$ cat config.mk
export PLATFORM = asap7
export DESIGN_NAME = game_engine_flat
export DESIGN_NICKNAME = d
export VERILOG_FILES = /design/src/rtl/game_if.sv /design/src/rtl/game_engine.sv /design/src/flat_wrapper.sv
export SDC_FILE = /design/constraint.sdc
export NUM_CORES = 1
export LEC_CHECK = 0
export BUFFER_PORTS_ARGS = -buffer_cell BUFx2_ASAP7_75t_R
export CORE_UTILIZATION = 66
export CORNER = BC
export DETAILED_ROUTE_END_ITERATION = 7
export GPL_TIMING_DRIVEN = 0
export PLACE_DENSITY_LB_ADDON = 0.25
export SLEW_MARGIN = 20
export SYNTH_ARGS = -nofsm -noshare
export SYNTH_HDL_FRONTEND = slang
export SYNTH_SLANG_ARGS = --single-unit
$ cat constraint.sdc
# times in ps, capacitances in fF
create_clock -name clk -period 1290 [get_ports clk]
set_input_delay 64.5 -clock clk [delete_from_list [all_inputs] [get_ports clk]]
set_output_delay 64.5 -clock clk [all_outputs]
set_load 1 [all_outputs]
$ cat src/rtl/game_if.sv
// game_if: player/timing inputs and display-facing outputs of game_engine.
//   Inputs to the engine : start, tick, press_valid, press_idx[3:0]
//   Outputs to display   : game_state[1:0], fire_state[8:0], gold_state[8:0],
//                          warning_state[8:0], box[8:0], life[1:0], score[3:0]
//   master : the side that drives start/tick/presses and observes the game
//   slave  : game_engine itself
interface game_if;
  logic       start;
  logic       tick;
  logic       press_valid;
  logic [3:0] press_idx;
  logic [1:0] game_state;
  logic [8:0] fire_state;
  logic [8:0] gold_state;
  logic [8:0] warning_state;
  logic [8:0] box;
  logic [1:0] life;
  logic [3:0] score;

  modport master (
    output start, tick, press_valid, press_idx,
    input  game_state, fire_state, gold_state, warning_state, box, life, score
  );

  modport slave (
    input  start, tick, press_valid, press_idx,
    output game_state, fire_state, gold_state, warning_state, box, life, score
  );
endinterface

$ cat src/rtl/game_engine.sv
// game_engine: game-state generator for the 3x3 fire/gold grid game.
// Owns the INIT/PLAY/FINISH flow, nine per-cell hazard FSMs with countdowns,
// LFSR-driven spawning, the press highlight, and the life/score counters.
//
// Ports:
//   clk  : system clock
//   rst  : asynchronous, active-high reset
//   bus  : game_if.slave
//          in  start, tick, press_valid, press_idx (0..8, row-major y*3+x)
//          out game_state (00 INIT, 01 PLAY, 10 FINISH), fire_state,
//              gold_state, warning_state, box, life, score
//
// Build option:
//   GAME_WARNING_EN  defined   -> fire spawns pass through WARN for WARN_TICKS
//                               ticks and warning_state is driven.
//                    undefined -> fire spawns enter FIRE directly and
//                               warning_state is tied to zero.
module game_engine #(
  parameter int         SPAWN_PERIOD = 4,
  parameter int         WARN_TICKS   = 3,
  parameter int         FIRE_TICKS   = 6,
  parameter int         GOLD_TICKS   = 5,
  parameter int         BOX_TICKS    = 2,
  parameter int         LIFE_MAX     = 3,
  parameter int         SCORE_MAX    = 5,
  parameter logic [7:0] LFSR_SEED    = 8'hA5
) (
  input  logic   clk,
  input  logic   rst,
  game_if.slave  bus
);

  localparam int NCELL = 9;

  typedef enum logic [1:0] {
    GS_INIT   = 2'b00,
    GS_PLAY   = 2'b01,
    GS_FINISH = 2'b10
  } game_st_e;

  typedef enum logic [1:0] {
    C_IDLE = 2'd0,
    C_WARN = 2'd1,
    C_FIRE = 2'd2,
    C_GOLD = 2'd3
  } cell_st_e;

`ifdef GAME_WARNING_EN
  localparam cell_st_e HAZARD_ST = C_WARN;
`else
  localparam cell_st_e HAZARD_ST = C_FIRE;
`endif

  localparam logic [3:0] SPAWN_LAST = 4'(SPAWN_PERIOD - 1);
  localparam logic [3:0] BOX_CNT    = 4'(BOX_TICKS);
  localparam logic [1:0] LIFE_INIT  = 2'(LIFE_MAX);
  localparam logic [3:0] SCORE_LIM  = 4'(SCORE_MAX);

  // Galois form of x^8+x^6+x^5+x^4+1 (right shift, toggle mask 0xB8).
  function automatic logic [7:0] lfsr_next(input logic [7:0] v);
    lfsr_next = {1'b0, v[7:1]} ^ (v[0] ? 8'hB8 : 8'h00);
  endfunction

  // Countdown loaded when a cell enters the given state.
  function automatic logic [3:0] reload_cnt(input cell_st_e s);
    case (s)
      C_WARN:  reload_cnt = 4'(WARN_TICKS);
      C_FIRE:  reload_cnt = 4'(FIRE_TICKS);
      C_GOLD:  reload_cnt = 4'(GOLD_TICKS);
      default: reload_cnt = 4'd0;
    endcase
  endfunction

  // Life minus expired fires, floored at zero.
  function automatic logic [1:0] life_sat_sub(input logic [1:0] l, input logic [3:0] n);
    if ({2'b00, l} <= n) life_sat_sub = 2'd0;
    else                 life_sat_sub = l - n[1:0];
  endfunction

  // Score plus one, capped at the winning score.
  function automatic logic [3:0] score_sat_inc(input logic [3:0] s);
    if (s >= SCORE_LIM) score_sat_inc = SCORE_LIM;
    else                score_sat_inc = s + 4'd1;
  endfunction

  game_st_e   game_q,    game_d;
  cell_st_e   cell_q    [NCELL];
  cell_st_e   cell_d    [NCELL];
  logic [3:0] cnt_q     [NCELL];
  logic [3:0] cnt_d     [NCELL];
  logic [7:0] lfsr_q,    lfsr_d;
  logic [3:0] spawn_q,   spawn_d;
  logic [8:0] box_q,     box_d;
  logic [3:0] box_cnt_q, box_cnt_d;
  logic [1:0] life_q,    life_d;
  logic [3:0] score_q,   score_d;

  logic       press_ok;
  logic [8:0] press_oh;
  logic       spawn_go;
  logic       gold_hit;
  logic       clear_grid;
  logic       terminal;
  logic [3:0] lost;

  always_ff @(posedge clk or posedge rst) begin
    if (rst) begin
      game_q    <= GS_INIT;
      lfsr_q    <= LFSR_SEED;
      spawn_q   <= '0;
      box_q     <= '0;
      box_cnt_q <= '0;
      life_q    <= '0;
      score_q   <= '0;
      for (int i = 0; i < NCELL; i++) begin
        cell_q[i] <= C_IDLE;
        cnt_q[i]  <= '0;
      end
    end else begin
      game_q    <= game_d;
      lfsr_q    <= lfsr_d;
      spawn_q   <= spawn_d;
      box_q     <= box_d;
      box_cnt_q <= box_cnt_d;
      life_q    <= life_d;
      score_q   <= score_d;
      for (int i = 0; i < NCELL; i++) begin
        cell_q[i] <= cell_d[i];
        cnt_q[i]  <= cnt_d[i];
      end
    end
  end

  always_comb begin
    game_d    = game_q;
    lfsr_d    = lfsr_q;
    spawn_d   = spawn_q;
    box_d     = box_q;
    box_cnt_d = box_cnt_q;
    life_d    = life_q;
    score_d   = score_q;
    for (int i = 0; i < NCELL; i++) begin
      cell_d[i] = cell_q[i];
      cnt_d[i]  = cnt_q[i];
    end
    spawn_go   = 1'b0;
    gold_hit   = 1'b0;
    clear_grid = 1'b0;
    lost       = '0;
    press_ok   = bus.press_valid && (bus.press_idx <= 4'd8);
    press_oh   = press_ok ? (9'd1 << bus.press_idx) : 9'd0;
    // Game end is judged on registered counters, one cycle after they land.
    terminal   = (life_q == 2'd0) || (score_q >= SCORE_LIM);

    // The LFSR free-runs on tick regardless of game state.
    if (bus.tick) lfsr_d = lfsr_next(lfsr_q);

    unique case (game_q)
      GS_INIT: begin
        clear_grid = 1'b1;
        if (bus.start) begin
          life_d  = LIFE_INIT;
          score_d = '0;
          game_d  = GS_PLAY;
        end
      end

      GS_PLAY: begin
        if (terminal) begin
          // Everything freezes from here; FINISH holds the last picture.
          game_d = GS_FINISH;
        end else begin
          if (bus.tick) begin
            if (spawn_q == SPAWN_LAST) begin
              spawn_d  = '0;
              spawn_go = 1'b1;
            end else begin
              spawn_d = spawn_q + 4'd1;
            end
          end

          for (int i = 0; i < NCELL; i++) begin
            // A press that clears a cell overrides that cell's countdown, so
            // a fire pressed on its expiry tick costs no life.
            if (press_oh[i] && cell_q[i] == C_FIRE) begin
              cell_d[i] = C_IDLE;
              cnt_d[i]  = '0;
            end else if (press_oh[i] && cell_q[i] == C_GOLD) begin
              cell_d[i] = C_IDLE;
              cnt_d[i]  = '0;
              gold_hit  = 1'b1;
            end else if (bus.tick && cell_q[i] != C_IDLE) begin
              if (cnt_q[i] == 4'd1) begin
                case (cell_q[i])
                  C_WARN: begin
                    cell_d[i] = C_FIRE;
                    cnt_d[i]  = reload_cnt(C_FIRE);
                  end
                  C_FIRE: begin
                    cell_d[i] = C_IDLE;
                    cnt_d[i]  = '0;
                    lost      = lost + 4'd1;
                  end
                  default: begin
                    cell_d[i] = C_IDLE;
                    cnt_d[i]  = '0;
                  end
                endcase
              end else begin
                cnt_d[i] = cnt_q[i] - 4'd1;
              end
            end

            // Spawn checks the pre-update state; candidates 9..15 never match.
            if (spawn_go && lfsr_q[3:0] == 4'(i) && cell_q[i] == C_IDLE) begin
              cell_d[i] = lfsr_q[4] ? C_GOLD : HAZARD_ST;
              cnt_d[i]  = reload_cnt(lfsr_q[4] ? C_GOLD : HAZARD_ST);
            end
          end

          life_d = life_sat_sub(life_q, lost);
          if (gold_hit) score_d = score_sat_inc(score_q);

          if (press_ok) begin
            box_d     = press_oh;
            box_cnt_d = BOX_CNT;
          end else if (bus.tick && box_cnt_q != 4'd0) begin
            box_cnt_d = box_cnt_q - 4'd1;
            if (box_cnt_q == 4'd1) box_d = '0;
          end
        end
      end

      GS_FINISH: begin
        if (bus.start) begin
          game_d     = GS_INIT;
          clear_grid = 1'b1;
        end
      end

      default: begin
        game_d     = GS_INIT;
        clear_grid = 1'b1;
      end
    endcase

    if (clear_grid) begin
      for (int i = 0; i < NCELL; i++) begin
        cell_d[i] = C_IDLE;
        cnt_d[i]  = '0;
      end
      box_d     = '0;
      box_cnt_d = '0;
      spawn_d   = '0;
    end
  end

  logic [8:0] fire_vec;
  logic [8:0] gold_vec;
  logic [8:0] warn_vec;

  always_comb begin
    fire_vec = '0;
    gold_vec = '0;
    warn_vec = '0;
    for (int i = 0; i < NCELL; i++) begin
      fire_vec[i] = (cell_q[i] == C_FIRE);
      gold_vec[i] = (cell_q[i] == C_GOLD);
`ifdef GAME_WARNING_EN
      warn_vec[i] = (cell_q[i] == C_WARN);
`endif
    end
  end

  assign bus.game_state    = game_q;
  assign bus.fire_state    = fire_vec;
  assign bus.gold_state    = gold_vec;
  assign bus.warning_state = warn_vec;
  assign bus.box           = box_q;
  assign bus.life          = life_q;
  assign bus.score         = score_q;

endmodule

$ cat src/flat_wrapper.sv
// flat-port wrapper written by rule: the top's interface ports become plain ports
module game_engine_flat 
#(
  parameter int         SPAWN_PERIOD = 4,
  parameter int         WARN_TICKS   = 3,
  parameter int         FIRE_TICKS   = 6,
  parameter int         GOLD_TICKS   = 5,
  parameter int         BOX_TICKS    = 2,
  parameter int         LIFE_MAX     = 3,
  parameter int         SCORE_MAX    = 5,
  parameter logic [7:0] LFSR_SEED    = 8'hA5
)
  (clk, rst, bus_start, bus_tick, bus_press_valid, bus_press_idx, bus_game_state, bus_fire_state, bus_gold_state, bus_warning_state, bus_box, bus_life, bus_score);
  game_if bus_i ();
  input  logic clk;
  input  logic rst;
  input wire logic [$bits(bus_i.start)-1:0] bus_start;
  input wire logic [$bits(bus_i.tick)-1:0] bus_tick;
  input wire logic [$bits(bus_i.press_valid)-1:0] bus_press_valid;
  input wire logic [$bits(bus_i.press_idx)-1:0] bus_press_idx;
  output wire logic [$bits(bus_i.game_state)-1:0] bus_game_state;
  output wire logic [$bits(bus_i.fire_state)-1:0] bus_fire_state;
  output wire logic [$bits(bus_i.gold_state)-1:0] bus_gold_state;
  output wire logic [$bits(bus_i.warning_state)-1:0] bus_warning_state;
  output wire logic [$bits(bus_i.box)-1:0] bus_box;
  output wire logic [$bits(bus_i.life)-1:0] bus_life;
  output wire logic [$bits(bus_i.score)-1:0] bus_score;
  assign bus_i.start = bus_start;
  assign bus_i.tick = bus_tick;
  assign bus_i.press_valid = bus_press_valid;
  assign bus_i.press_idx = bus_press_idx;
  assign bus_game_state = bus_i.game_state;
  assign bus_fire_state = bus_i.fire_state;
  assign bus_gold_state = bus_i.gold_state;
  assign bus_warning_state = bus_i.warning_state;
  assign bus_box = bus_i.box;
  assign bus_life = bus_i.life;
  assign bus_score = bus_i.score;
  game_engine #(.SPAWN_PERIOD(SPAWN_PERIOD), .WARN_TICKS(WARN_TICKS), .FIRE_TICKS(FIRE_TICKS), .GOLD_TICKS(GOLD_TICKS), .BOX_TICKS(BOX_TICKS), .LIFE_MAX(LIFE_MAX), .SCORE_MAX(SCORE_MAX), .LFSR_SEED(LFSR_SEED)) u_core (.clk(clk), .rst(rst), .bus(bus_i));
endmodule
==> flow_metrics.py, run 1 <==
metrics = {
    "outcome": {
        "status": "complete, no violations",
    },
    "yosys": {
        "yosysTopAreaCellShare": 0.3479,
        "yosysWarningCount": 1,
        "yosysTopAreaCell": "DFFASRHQNx1",
        "synth_area_sq_um": 93.71,
        "synth_commonest_cells": "86 x DFFASRHQNx1, 86 x INVx1, 60 x AO21x1, 51 x NAND2x1, 46 x OA21x2",
        "synth.area.top_cells": "DFFASRHQNx1 35%, AO21x1 5.6%, OA21x2 5.0%",
        "synth_top_flop_cell": "DFFASRHQNx1",
        "synth_cell_types": 43,
        "syn_inst": 736,
        "syn_avg_cell_area_sq_um": 0.1273,
        "seq_area_frac_synth": 0.3479,
        "synth_async_sr_flop_share": 1.000,
        "ys_ff_latch": 86,
    },
    "clocking": {
        "cts_tree": "built",
        "cts_root_buffer": "BUFx4",
        "postCtsSetupBuffers": 0,
        "insertion_delay_ps": 51,
        "numClockSinks": 86,
        "cts_buffers": 9,
        "ctsHtreeMaxLevel": 3,
        "cts_resized": 0,
        "hold_buffers": 0,
        "cts_buffer_depth": 2,
        "clk_pin_slew_worst_paths_ps": 20,
    },
    "floorplan": {
        "core_sq_um": 137.9,
        "placementRows": 43,
        "dieHeight_um": 13.92,
        "start_util": 0.6794,
        "die_w_um": 13.92,
        "design.die.area_sq_um": 193.6,
        "io_pins": 53,
    },
    "layout": {
        "fin_util": 0.7661,
        "diodes": 0,
        "nNetsFinal": 896,
        "register_area_sq_um": 32.60,
        "area_delta_synth_final_pct": 12.76,
        "multi_input_area_sq_um": 53.23,
        "drive_above_1_share": 0.2943,
        "postLayoutCellArea_sq_um": 105.7,
        "nFillCells": 690,
    },
    "drt": {
        "vias": 7792,
        "drt_iter0_drc": 242,
        "totalWireLength_mm": 2.215,
        "ant_nets": 0,
        "routed_via_density": 8.008,
        "first_pass_iters": 4,
        "drt-wirelength-per-cell_um": 2.276,
        "drcViolationCount": 0,
    },
    "timing": {
        "tns_ps": 0,
        "clock_skew_ps": 4.051,
        "rsz0062_at_grt": "false",
        "period_needed_ps": 529.6,
        "worst_slew_pin_slew_ps": 91.33,
        "hold-worst-slack_ps": 27.23,
        "finalCritPeriodShare": 0.4106,
        "timing.slew.headroom": 0.7146,
        "fmax_mhz": 1888,
        "finalMaxSlewViolations": 0,
        "setup_viol": 0,
        "finalHoldViolations": 0,
    },
    "critical_path": {
        "path_class": "flop to flop",
        "worst_ep_arrival_time_ps": 566,
        "crit_path_end_kind": "flop",
        "path_common_cell": "FAx1",
        "cp_slowest_stage_delay_ps": 78,
        "critPathMaxFanout": 5,
        "reg2reg_depth": 13,
        "path_cells": "NAND2x1 -> OR3x1 -> OR5x1 -> FAx1 -> INVx1 -> FAx1 -> NAND2x1 -> FAx1 -> XNOR2x2 -> XNOR2x2 -> FAx1 -> AND5x1 -> AO32x1",
        "crit_slowest_cell": "FAx1",
        "crit_path_start_kind": "flop",
        "crit_required_ps": 1327,
    },
    "grt": {
        "grt_max_degree": 35,
        "grt.overflow.total": 0,
        "grt_pass1_vias": 6811,
        "grt_pass1_wl_mm": 3.423,
        "grt.total_usage": 0.1386,
    },
    "placed_design": {
        "gp_congestion": 0.6359,
        "io_buffers": 39,
        "placed_area_sq_um": 103.8,
        "hpwl_mm": 1.654,
    },
    "power_and_ir_drop": {
        "vdd_drop_max_mv": 2.042,
        "power.density_nw_per_um2": 5557,
        "leakagePower_nw": 57.34,
        "power.total_mw": 0.5871,
    },
    "hold_path": {
        "min_path_type": "primary input to asynchronous set/reset pin",
    },
    "run": {
        "cap_violations": 0,
    },
}
state kept, by name, summed over array words and instances (netlist names):
name,flops
u_core.cnt_q,36
u_core.spawn_q,4
u_core.lfsr_q,8
u_core.bus.score,3
u_core.bus.life,2
u_core.box_cnt_q,4
u_core.bus.box,9
u_core.bus.game_state,2
u_core.cell_q,18
cell families after synthesis:
family | Yosys count | share of synthesized area
compound gates | 208 | 0.2399
xor+xnor | 30 | 0.05150
fa+ha+maj | 5 | 0.01089
buf+inv | 139 | 0.08309
flops | 86 | 0.3479
other cells | 2 | 0.0009336
simple gates | 266 | 0.2658
layout by cell type, fill, tap and decap left out, drive strengths merged, types with 7 or more instances in the layout:
cell type / n
XOR2: 10
AND4: 24
AO32: 13
AO221: 7
INV: 94
OAI21: 25
DFFASRHQN: 86
OR5: 7
AOI21: 22
NAND2: 52
AO21: 63
AND2: 36
TIEHI: 86
XNOR2: 20
NOR2: 31
OA21: 46
OR2: 9
TIELO: 10
AND5: 15
BUF: 102
OR4: 11
AND3: 43
OA211: 21
OR3: 33
worst max-delay path: cells and delay by family, from the launching register on:
kind,cells,cell delay [ps]
adders and majority gates,4,213
and+or+nand+nor,5,150
DFF,1,57
xor gates and xnor gates,2,57
AOI/OAI and AO/OA,1,20
buffers and inverters,1,16
power by group:
group	total (mW)	switching [mW]	internal [mW]
combinational	0.363	0.190	0.173
clock	0.0681	0.0374	0.0308
sequential	0.156	0.0342	0.121
total	0.587	0.262	0.325
layout make-up:
class / instances / share of cell area
buffer: 49 / 0.03588
clock buffer: 12 / 0.01421
clock inverter: 4 / 0.003174
inverter: 90 / 0.03795
multi-input combinational: 509 / 0.5038
sequential: 86 / 0.3085
tap: 86 / 0.02373
tie: 96 / 0.03974
timing repair buffer: 41 / 0.03298
through the flow:
stage,cells,worst slack (ps)
2_1_floorplan,830,787.5
3_3_place_gp,955,736.9
3_5_place_dp,957,728.0
4_1_cts,973,762.3
5_1_grt,973,747.9
6_report,973,760.4
final timing paths:
| path | from | end | slack [ps] |
|---|---|---|---|
| setup / recovery | u_core.cnt_q[29]$_DFFE_PP0P_ | u_core.bus.life[1]$_DFFE_PP0P_ | 760 |
| min in group clk | u_core.bus.box[3]$_DFFE_PP0P_ | u_core.bus.box[3]$_DFFE_PP0P_ | 38 |
| max in group asynchronous | rst | u_core.lfsr_q[0]$_DFFE_PP1P_ | 1185 |
| hold / removal | rst | u_core.cnt_q[2]$_DFFE_PP0P_ | 27 |
| setup reg to reg | u_core.cnt_q[29]$_DFFE_PP0P_ | u_core.bus.life[1]$_DFFE_PP0P_ | 760 |
| hold reg to reg | u_core.bus.box[3]$_DFFE_PP0P_ | u_core.bus.box[3]$_DFFE_PP0P_ | 38 |
per-layer routing:
layer  wire (um)  vias to the layer above  GRT usage
M7             0                        -          0
M6             0                        0          0
M5            70                        0    0.04067
M4           336                       88    0.03262
M3          1108                      786     0.2854
M2           699                     4162     0.3191
M1             -                     2756          -
No activity file was read; power rests on OpenSTA's default activity.
==> run 2: changes to the inputs <==
- CORE_UTILIZATION: 66 -> 55
- clock period: 1290 -> 426 ps (I/O delays scaled with it)
==> run 2 against run 1 <==
The run now ends with negative setup slack unresolved. Non-clock buffer count increased by 23. Global-route usage decreased by 1.9 points. Final area increased by 2.4%. Routed wire length increased by 2.0%. Clock skew decreased by 0.33 ps. Final cell count increased by 3.4%. Sequential cell count unchanged. Worst setup slack got worse by 760 ps. Die area increased by 17%. Clock-buffer cell count increased by 2. Sequential share of layout area decreased by 0.73 points. Maximum frequency increased by 24%.
==> flow_metrics.py, run 2 (synthesized netlist as in run 1, its figures left out) <==
metrics = {
    "layout": {
        "nNetsFinal": 919,
        "final_cell_mix": "86 x DFFASRHQNx1, 86 x TIEHIx1, 82 x INVx1",
        "area_delta_synth_final_pct": 15.48,
        "postLayoutCellArea_sq_um": 108.2,
        "drive_above_1_share": 0.3176,
        "nFillCells": 949,
        "largest_reg_flops": 36,
        "top_register": "u_core.cnt_q",
        "diodes": 0,
        "fin_util": 0.6416,
    },
    "timing": {
        "setup_viol": 1,
        "finalCritPeriodShare": 1.003,
        "clock_skew_ps": 3.722,
        "setup_slack_ps": -1.236,
        "fmax_mhz": 2341,
        "finalHoldViolations": 0,
        "finalMaxSlewViolations": 0,
        "worst_slew_pin_slew_ps": 97.98,
        "rsz0062_at_grt": "true",
        "period_needed_ps": 427.2,
        "timing.slew.headroom": 0.6938,
    },
    "critical_path": {
        "crit_slowest_cell": "DFFASRHQNx1",
        "crit_path_end_kind": "flop",
        "critPathTopFamily": "adder cells",
        "cp_slowest_stage_delay_ps": 60,
        "path_class": "flop to flop",
        "crit_required_ps": 462,
        "path_common_cell": "FAx1",
        "crit_path_start_kind": "flop",
        "worst_ep_arrival_time_ps": 463,
        "cp.buffers_inverters": 5,
        "critPathMaxFanout": 7,
        "path_cells": "INVx1 -> OR5x1 -> FAx1 -> INVx1 -> FAx1 -> BUFx3 -> BUFx6f -> NAND2x2 -> FAx1 -> BUFx3 -> XNOR2x2 -> XNOR2x2 -> FAx1 -> AND5x1 -> AO32x1",
    },
    "placed_design": {
        "placed_area_sq_um": 104.1,
        "io_buffers": 39,
        "dp_slack_ps": -95.07,
        "gp_congestion": 0.6155,
        "hpwl_mm": 1.694,
    },
    "floorplan": {
        "io_pins": 53,
        "placementRows": 48,
        "design.die.area_sq_um": 226.6,
        "core_sq_um": 168.7,
        "die_w_um": 15.05,
        "start_util": 0.5556,
        "dieHeight_um": 15.05,
    },
    "clocking": {
        "ctsHtreeMaxLevel": 3,
        "cts_buffers": 9,
        "cts_buffer_depth": 2,
        "cts_root_buffer": "BUFx4",
        "numClockSinks": 86,
        "clk_pin_slew_worst_paths_ps": 19,
        "insertion_delay_ps": 50,
        "cts_tree": "built",
    },
    "drt": {
        "ant_nets": 0,
        "totalWireLength_mm": 2.259,
        "routed_via_density": 7.733,
        "drcViolationCount": 0,
        "vias": 7779,
        "drt-wirelength-per-cell_um": 2.246,
        "first_pass_iters": 4,
        "drt_iter0_drc": 238,
    },
    "power_and_ir_drop": {
        "leakagePower_nw": 59.87,
        "power.density_nw_per_um2": 16700,
        "switching_share": 0.4367,
        "vdd_drop_max_mv": 4.202,
        "clockPowerShare": 0.114,
        "pwr-share-seq": 0.253,
        "power.total_mw": 1.808,
        "p_sw_mw": 0.7893,
        "power.internal_mw": 1.018,
        "pwr-share-comb": 0.633,
    },
    "grt": {
        "grt_max_degree": 35,
        "grt_pass1_wl_mm": 3.451,
        "grt_pass1_vias": 6667,
        "grt.overflow.total": 0,
        "grt.total_usage": 0.1196,
    },
    "outcome": {
        "status": "complete, but fails checks",
        "violations": "negative setup slack",
    },
    "run": {
        "cap_violations": 0,
    },
    "hold_path": {
        "min_path_type": "primary input to asynchronous set/reset pin",
    },
}
[run 2: final timing paths]
path | from | to | slack (ps) | depth (start not counted)
worst max-delay path | u_core.cell_q[14]$_DFFE_PP0P_ | u_core.bus.life[1]$_DFFE_PP0P_ | -1 | 15
worst min-delay path | rst | u_core.cnt_q[16]$_DFFE_PP0P_ | 1 | 3
worst max register to register | u_core.cell_q[14]$_DFFE_PP0P_ | u_core.bus.life[1]$_DFFE_PP0P_ | -1 | 15
worst min register to register | u_core.bus.box[2]$_DFFE_PP0P_ | u_core.bus.box[2]$_DFFE_PP0P_ | 39 | 1
max in group asynchronous | rst | u_core.lfsr_q[5]$_DFFE_PP1P_ | 342 | 4
min in group clk | bus_start | u_core.bus.score[2]$_DFFE_PP0P_ | 9 | 4
[run 2: timing repair]
action,in CTS,in global routing
hold buffers,2,0
resized for setup,6,4
endpoints found under the setup margin,2,2
pin swaps,8,9
setup buffers,19,3
endpoints found under the hold margin,27,0
[run 2: worst min-delay path, cell delays in order]
cell and delay [ps]:
BUFx2 10, BUFx2 13, INVx2 34
[run 2: power groups by stage]
| stage | logic (mW) | clock network, mW | registers, mW |
|---|---|---|---|
| 6_report | 1.14 | 0.206 | 0.458 |
| 5_1_grt | 1.18 | 0.216 | 0.463 |
| 4_1_cts | 1.13 | 0.207 | 0.457 |
| 3_5_place_dp | 1.08 | 0 | 0.477 |
| 3_3_place_gp | 1.06 | 0 | 0.476 |
| 2_1_floorplan | 0.951 | 0 | 0.466 |
[run 2: layout make-up]
cell class / instances / area, sq um / area share
Tap cell: 96 / 2.799 / 0.02587
Clock buffer: 14 / 1.706 / 0.01576
Sequential cell: 86 / 32.60 / 0.3013
Clock inverter: 2 / 0.1458 / 0.001347
Buffer: 48 / 3.747 / 0.03463
Multi-Input combinational cell: 509 / 53.35 / 0.4930
Timing Repair Buffer: 65 / 5.613 / 0.05187
Inverter: 90 / 4.053 / 0.03746
Tie cell: 96 / 4.199 / 0.03880
[run 2: metrics by stage]
stage	TNS [ps]	hold WS [ps]	instances
after floorplan	-91.14	35.11	830
after global routing	-27.17	2.118	1006
after global placement	-164.0	38.03	965
after CTS	-0.9003	1.793	1004
final	-1.236	1.147	1006
after detailed placement	-188.3	38.53	967
[run 2: layer usage]
layer,wire (um),vias to the layer above,GRT usage
M7,0,-,0
M6,0,0,0
M5,50,2,0.02917
M4,279,55,0.03202
M3,1161,629,0.2481
M2,767,4290,0.2730
M1,-,2803,-
